### src/rtl/hazard_ctrl.sv
// Hazard control for a short in-order pipeline: tracks the EX/MEM/WB
// destination records, produces forwarding selects and load-use / multiply
// stalls for the instruction sitting in decode.
module hazard_ctrl #(
  parameter int ADDR_SIZE = 5,
  parameter int MUL_LAT   = 4
) (
  input  logic                 clk,
  input  logic                 rst_n,
  input  logic                 D_valid,
  input  logic [ADDR_SIZE-1:0] D_ra,
  input  logic [ADDR_SIZE-1:0] D_rb,
  input  logic                 D_use_ra,
  input  logic                 D_use_rb,
  input  logic [ADDR_SIZE-1:0] D_rd,
  input  logic                 D_we,
  input  logic                 D_ld,
  input  logic                 D_mul,
  input  logic                 EX_flush,
  output logic [1:0]           EX_D_bp,
  output logic [1:0]           MEM_D_bp,
  output logic [1:0]           WB_D_bp,
  output logic                 stall_F,
  output logic                 stall_D,
  output logic                 mul_busy
);

  typedef struct packed {
    logic                 valid;
    logic [ADDR_SIZE-1:0] rd;
    logic                 we;
    logic                 ld;
    logic                 mul;
  } slot_t;

  typedef enum logic [1:0] {
    UPD_HOLD,
    UPD_FLUSH,
    UPD_BUBBLE,
    UPD_ISSUE
  } upd_t;

  slot_t      ex_q, mem_q, wb_q;
  logic [3:0] mcnt;
  logic [1:0] ex_hit, mem_hit, wb_hit;
  logic       lduse;
  upd_t       upd;
  slot_t      dec;
  logic       unused_fields;

  // Only the write-back identity of older slots matters downstream.
  assign unused_fields = ^{mem_q.ld, mem_q.mul, wb_q.ld, wb_q.mul, ex_q.mul};

  function automatic logic hit(slot_t s, logic [ADDR_SIZE-1:0] r, logic rd_en);
    return s.valid & s.we & (s.rd == r) & (r != '0) & rd_en;
  endfunction

  // Source matches, forwarding priority, stall decisions and update selection.
  always_comb begin
    ex_hit   = {hit(ex_q,  D_ra, D_use_ra), hit(ex_q,  D_rb, D_use_rb)};
    mem_hit  = {hit(mem_q, D_ra, D_use_ra), hit(mem_q, D_rb, D_use_rb)};
    wb_hit   = {hit(wb_q,  D_ra, D_use_ra), hit(wb_q,  D_rb, D_use_rb)};
    lduse    = ex_q.ld & (|ex_hit);
    mul_busy = (mcnt != '0);
    // A raw EX match still masks older stages even when EX forwarding is
    // suppressed, so a stale MEM/WB value is never selected during a stall.
    EX_D_bp  = (lduse | mul_busy) ? 2'b00 : ex_hit;
    MEM_D_bp = mem_hit & ~ex_hit;
    WB_D_bp  = wb_hit & ~ex_hit & ~mem_hit;
    stall_D  = D_valid & (lduse | mul_busy) & ~EX_flush;
    stall_F  = stall_D;
    dec      = '{valid: D_valid, rd: D_rd, we: D_we, ld: D_ld, mul: D_mul};
    if (mul_busy)      upd = UPD_HOLD;
    else if (EX_flush) upd = UPD_FLUSH;
    else if (lduse)    upd = UPD_BUBBLE;
    else               upd = UPD_ISSUE;
  end

  // Slot pipeline and multiply occupancy counter.
  always_ff @(posedge clk or negedge rst_n) begin
    if (!rst_n) begin
      ex_q  <= '0;
      mem_q <= '0;
      wb_q  <= '0;
      mcnt  <= '0;
    end else begin
      case (upd)
        UPD_HOLD: begin
          mcnt  <= mcnt - 4'd1;
          mem_q <= '0;
          wb_q  <= mem_q;
        end
        UPD_FLUSH, UPD_BUBBLE: begin
          ex_q  <= '0;
          mem_q <= ex_q;
          wb_q  <= mem_q;
        end
        default: begin
          ex_q  <= dec;
          mem_q <= ex_q;
          wb_q  <= mem_q;
          mcnt  <= (D_valid & D_mul) ? 4'(MUL_LAT - 1) : 4'd0;
        end
      endcase
    end
  end

endmodule

### config.mk
export PLATFORM = asap7
export DESIGN_NAME = hazard_ctrl
export DESIGN_NICKNAME = d
export VERILOG_FILES = /design/src/rtl/hazard_ctrl.sv
export SDC_FILE = /design/constraint.sdc
export NUM_CORES = 1
export LEC_CHECK = 0
export BUFFER_PORTS_ARGS = -buffer_cell BUFx2_ASAP7_75t_R
export CAP_MARGIN = 30
export CORE_MARGIN = 1.5
export CORE_UTILIZATION = 30
export CORNER = BC
export CTS_BUF_LIST = BUFx4_ASAP7_75t_R
export DETAILED_ROUTE_END_ITERATION = 8
export PLACE_DENSITY = 0.55
export RECOVER_POWER = 50
export SYNTH_ARGS = -nofsm -noshare
export SYNTH_HDL_FRONTEND = slang
export SYNTH_SLANG_ARGS = --single-unit
### constraint.sdc
# times in ps, capacitances in fF
create_clock -name clk -period 330 [get_ports clk]
set_input_delay 49.5 -clock clk [delete_from_list [all_inputs] [get_ports clk]]
set_output_delay 49.5 -clock clk [all_outputs]
set_load 10 [all_outputs]
==> impl_metrics.csv, run 1 <==
group,metric,value,unit
run_status,outcome,"completed",
cells_and_area,drive_gt1_share,33.33,%
setup_path,cp_data_required_time,281,ps
route,drc,0,
sta,rsz0062_at_grt,"false",
sta,fin_skew,1.808,ps
route,avgViaCountPerCell,5.813,
clock_tree,insertion_delay,40,ps
cells_and_area,mostFrequentLayoutCells,"BUFx2 (32), DFFASRHQNx1 (26), TIEHIx1 (26)",
route,wl_per_cell,1.717,um
sta,hold_viol_final,0,
clock_tree,cts_setup_buffers,0,
global_route,grt_pass1_wl,780,um
clock_tree,clkTransAtPathRegs,19,ps
setup_path,cp.arrival,245,ps
clock_tree,ctsResizeCount,0,
logic_synthesis,synth_top_area_share,40.43,%
sta,slew_headroom,72.33,%
cells_and_area,final_common_cell,"BUFx2",
sta,timing.fmax,3.400,GHz
sta,setup_violations,0,
route,initialDrtViolationCount,41,
sta,finalMaxSlewViolations,0,
hold_path,hp-class,"in -> async",
global_route,grt-ovfl-total,0,
logic_synthesis,netlist_area,24.38,um2
placement,port_buffers,32,
clock_tree,ctsHoldBuffers,0,
logic_synthesis,synth_seq_area_share,40.43,%
die,dieArea,144.3,um2
setup_path,cp_slowest_cell,"DFFASRHQNx1",
placement,dp_hpwl,383.3,um
route,dr.pass1.iters,2,
logic_synthesis,synthCells,165,
clock_tree,clockBufferDepth,2,
route,wirelength,486,um
setup_path,start_kind,"flop",
cells_and_area,finalNetCount,245,
global_route,first_global_vias,1557,
sta,fin_crit,294.2,ps
die,die_y,12.01,um
setup_path,critical_path_depth,6,
route,ant_nets,0,
power_and_ir_drop,power.density,20580,nW/um2
logic_synthesis,synth_cell_type_count,28,
power_and_ir_drop,power,0.6054,mW
logic_synthesis,yosysWarningCount,1,
die,initial_utilization,31.48,%
die,rows,32,
sta,finalCritPeriodShare,89.14,%
logic_synthesis,synthTopCellsByArea,"DFFASRHQNx1 (40%), XNOR2x2 (11%), AO21x1 (6.1%)",
logic_synthesis,ys_ff_latch,26,
setup_path,cp_top_family,"simple AND/OR/NAND/NOR gates",
setup_path,reg2reg_depth,6,
setup_path,path_class,"reg -> out",
global_route,grt_usage,4.101,%
flow_run,max_cap_viol_count,0,
logic_synthesis,yosys.area.top_type,"DFFASRHQNx1",
setup_path,cp_max_fo,5,
cells_and_area,area_delta_synth_final,20.69,%
setup_path,critPathBufInv,1,
sta,tns,0,ps
setup_path,endpoint_kind,"output port",
clock_tree,htreeDepth,1,
logic_synthesis,syn_area_per_cell,0.1477,um2
setup_path,crit_chain,"XOR2x1 > AND4x1 > AND4x2 > OA21x2 > OA211x2 > BUFx2",
die,pin_count,33,
clock_tree,clockRootBuffer,"BUFx4",
power_and_ir_drop,vdd_drop_max,3231,uV
die,die_w,12.01,um
cells_and_area,antenna_cells,0,
clock_tree,cts_buffers,3,
sta,tightest_slew,88.56,ps
clock_tree,cts_tree,"built",
die,coreArea,77.45,um2
power_and_ir_drop,p_leak,15.19,nW
route,vias,1645,
placement,gp_congestion,0.5408,
global_route,grt_max_degree,27,
clock_tree,clkSinkCount,26,
setup_path,max_stage_delay,57,ps
synth_stat cells:
master / count
AND2x2: 1
AND2x4: 2
AND3x1: 16
AND3x2: 1
AND3x4: 1
AND4x1: 13
AND4x2: 1
AND5x1: 1
AO21x1: 17
AOI21x1: 1
BUFx2: 4
BUFx3: 1
BUFx4f: 1
BUFx6f: 1
DFFASRHQNx1: 26
INVx1: 20
NAND2x1: 5
NOR2x1: 5
NOR2x2: 1
OA211x2: 4
OA21x2: 1
OR2x2: 1
OR4x1: 6
OR5x1: 3
TIEHIx1: 1
XNOR2x2: 16
XOR2x1: 7
XOR2x2: 8
per-stage QoR:
stage / util [%] / hold WS (ps) / cell area (um2) / cells / setup WS, ps
2_1_floorplan: - / 32.60 / 25.47 / 190 / 72.07
3_3_place_gp: 37.59 / 36.47 / 29.12 / 280 / 68.56
3_5_place_dp: 37.59 / 36.49 / 29.12 / 280 / 68.57
4_1_cts: 37.99 / 20.28 / 29.42 / 283 / 36.34
5_1_grt: 37.99 / 18.86 / 29.42 / 283 / 29.80
6_report: 37.99 / 17.56 / 29.42 / 283 / 35.84
path summary, 6_finish.rpt:
path | startpoint | endpoint | slack [ps]
worst max-delay path | ex_q[4] | stall_D | 36
max in group asynchronous | rst_n | mem_q[3] | 291
worst min-delay path | rst_n | wb_q[5] | 18
min in group clk | D_ld | ex_q[1] | 30
worst max register to register | mcnt[0] | mcnt[1] | 125
worst min register to register | mem_q[8] | wb_q[8] | 36
cell families (layout without fill, tap and decap cells):
family	after synthesis	in the layout	synth area share, %
and+or+nand+nor	57	57	23.44
DFF	26	26	40.43
other	1	26	0.1794
buffers and inverters	27	56	6.220
AOI/OAI and AO/OA	23	23	8.911
xor gates and xnor gates	31	31	20.81
power by group:
part	switching, mW	total, mW	internal [mW]
Clock	0.0334	0.0556	0.0221
Combinational	0.133	0.317	0.184
Sequential	0.0593	0.233	0.174
registers in the layout, indices dropped and copies added (netlist names):
signal / count
ex_q: 8
wb_q: 7
mem_q: 7
mcnt: 4
area by class of cell:
type                    count  area (um2)
tie cells                  26       1.137
inverters                  20      0.8748
flip-flops and latches     26       9.856
fillers                   412       48.03
well taps                  64       1.866
clock buffers               3      0.3062
multi-input cells         111       12.96
repair buffers             33       2.420
routing by layer:
layer,global-route usage (%),up-vias,wire length [um]
M5,0.8336,0,5
M3,6.985,82,201
M4,1.865,7,42
M7,0,-,0
M2,10.49,919,237
M1,-,637,-
M6,0,0,0
(Power assumes the default switching activity.)
==> run 2: changes to the inputs <==
==> constraint.sdc (replaced) <==
# times in ps, capacitances in fF
create_clock -name clk -period 320 [get_ports clk]
set_input_delay 48 -clock clk [delete_from_list [all_inputs] [get_ports clk]]
set_output_delay 48 -clock clk [all_outputs]
set_load 10 [all_outputs]
==> run 2 against run 1 <==
Against the previous run: non-clock buffer count is the same; sequential power grew 3%; highest routed layer unchanged; power up 3.2%; first-iteration DRC count increased by 51%; critical path depth unchanged.
==> impl_metrics.csv, run 2 (synthesis results as in run 1) <==
group,metric,value,unit
run_status,outcome,"completed",
die,rows,32,
setup_path,path_class,"reg -> out",
setup_path,cp_data_required_time,272,ps
global_route,m3_usage,6.964,%
setup_path,cp-startpoint,"ex_q[4]",
clock_tree,htreeDepth,1,
cells_and_area,fillers,419,
die,initial_utilization,31.48,%
sta,tns,0,ps
global_route,grt_max_degree,27,
clock_tree,ctsHoldBuffers,0,
power_and_ir_drop,p_sw,0.2328,mW
die,coreArea,77.45,um2
sta,hold_slack,15.59,ps
sta,tightest_slew,89.67,ps
power_and_ir_drop,p_sw_share,37.27,%
clock_tree,clkTransAtPathRegs,19,ps
power_and_ir_drop,power_frac_clock,9.1,%
clock_tree,clockRootBuffer,"BUFx4",
cells_and_area,finalNetCount,245,
sta,slew_headroom,71.98,%
route,ant_nets,0,
cells_and_area,area_delta_synth_final,20.69,%
sta,rsz0062_at_grt,"false",
setup_path,start_kind,"flop",
setup_path,reg2reg_depth,6,
global_route,use_m2,10.44,%
cells_and_area,antenna_cells,0,
placement,dp_hpwl,383.7,um
cells_and_area,mostFrequentLayoutCells,"BUFx2 (32), DFFASRHQNx1 (26), TIEHIx1 (26)",
sta,setup_violations,0,
cells_and_area,largest_reg_flops,8,
route,initialDrtViolationCount,62,
power_and_ir_drop,p_leak,15.19,nW
cells_and_area,drive_gt1_share,33.33,%
global_route,grt_pass1_wl,775,um
cells_and_area,top_regs,"ex_q x8, mem_q x7, wb_q x7",
setup_path,cp_max_fo,5,
cells_and_area,final_common_cell,"BUFx2",
route,m3_length,204,um
clock_tree,cts_tree,"built",
power_and_ir_drop,power_frac_seq,38.4,%
global_route,grt-ovfl-total,0,
global_route,first_global_vias,1578,
setup_path,r2r-start,"mcnt[0]",
power_and_ir_drop,p_int,0.3918,mW
power_and_ir_drop,pwr-share-comb,52.5,%
die,die_w,12.01,um
global_route,grt_usage,4.054,%
route,vias,1641,
clock_tree,ctsResizeCount,0,
sta,fin_crit,292.0,ps
route,m4WireLength,44,um
die,dieArea,144.3,um2
die,die_y,12.01,um
global_route,use_m4,1.838,%
clock_tree,cts_buffers,3,
clock_tree,clkSinkCount,26,
setup_path,cp.arrival,244,ps
setup_path,worstSetupEndpoint,"stall_D",
cells_and_area,max_flop_register,"ex_q",
placement,gp_congestion,0.5408,
global_route,top_usage_layer,"M2",
setup_path,endpoint_kind,"output port",
cells_and_area,utilization,37.99,%
route,dr.pass1.iters,3,
route,wirelength,484,um
setup_path,reg2reg_slack,117,ps
power_and_ir_drop,power.density,21230,nW/um2
clock_tree,insertion_delay,40,ps
sta,hold_viol_final,0,
route,avgViaCountPerCell,5.799,
die,pin_count,33,
route,wl_per_cell,1.710,um
setup_path,timing.rr.end,"mcnt[1]",
clock_tree,clockBufferDepth,2,
clock_tree,cts_setup_buffers,0,
hold_path,hp-class,"in -> async",
placement,port_buffers,32,
flow_run,max_cap_viol_count,0,
sta,finalMaxSlewViolations,0,
route,drc,0,
route,m2_length,230,um
sta,finalCritPeriodShare,91.24,%
sta,fin_skew,1.966,ps
power_and_ir_drop,power,0.6246,mW
power_and_ir_drop,vdd_drop_max,4126,uV
sta,timing.fmax,3.425,GHz
## run 2: cell counts in the layout (fill, tap and decap cells not counted)
Identical to the previous run, type by type.
## run 2: critical path, stage by stage (launching register included)
cell and delay (ps):
DFFASRHQNx1 57, XOR2x1 20, AND4x1 23, AND4x2 35
OA21x2 20, OA211x2 19, BUFx2 26
## run 2: cell type report
type / instances / area [um2] / share of cell area (%)
Clock buffer: 3 / 0.3062 / 1.041
Inverter: 20 / 0.8748 / 2.973
Multi-Input combinational cell: 111 / 12.96 / 44.05
Sequential cell: 26 / 9.856 / 33.50
Tap cell: 64 / 1.866 / 6.343
Tie cell: 26 / 1.137 / 3.865
Timing Repair Buffer: 33 / 2.420 / 8.226
## run 2: power by group through the flow
stage | combinational, mW | clock [mW] | sequential [mW]
finish | 0.328 | 0.0571 | 0.240
global route | 0.342 | 0.0626 | 0.245
CTS | 0.329 | 0.0587 | 0.241
detailed placement | 0.328 | 0 | 0.245
global placement | 0.327 | 0 | 0.244
floorplan | 0.312 | 0 | 0.231
## run 2: through the flow
step / setup slack (ps) / cell area, um2 / std cells
after global placement: 61.57 / 29.12 / 280
final: 28.02 / 29.42 / 283
after detailed placement: 61.56 / 29.12 / 280
after global routing: 21.58 / 29.42 / 283
after floorplan: 63.57 / 25.47 / 190
after CTS: 28.21 / 29.42 / 283
## run 2: worst min path at each step
stage                  start       to
floorplan              rst_n  ex_q[1]
global placement    mem_q[2]  wb_q[2]
detailed placement  mem_q[2]  wb_q[2]
CTS                    rst_n  wb_q[5]
global route           rst_n  wb_q[5]
finish                 rst_n  wb_q[5]
## run 2: metal layers
metal | up-vias | part of all wire (%)
M3 | 71 | 42
M4 | 7 | 9.1
M1 | 633 | -
M5 | 0 | 0.83
M2 | 930 | 48
M7 | - | 0
M6 | 0 | 0
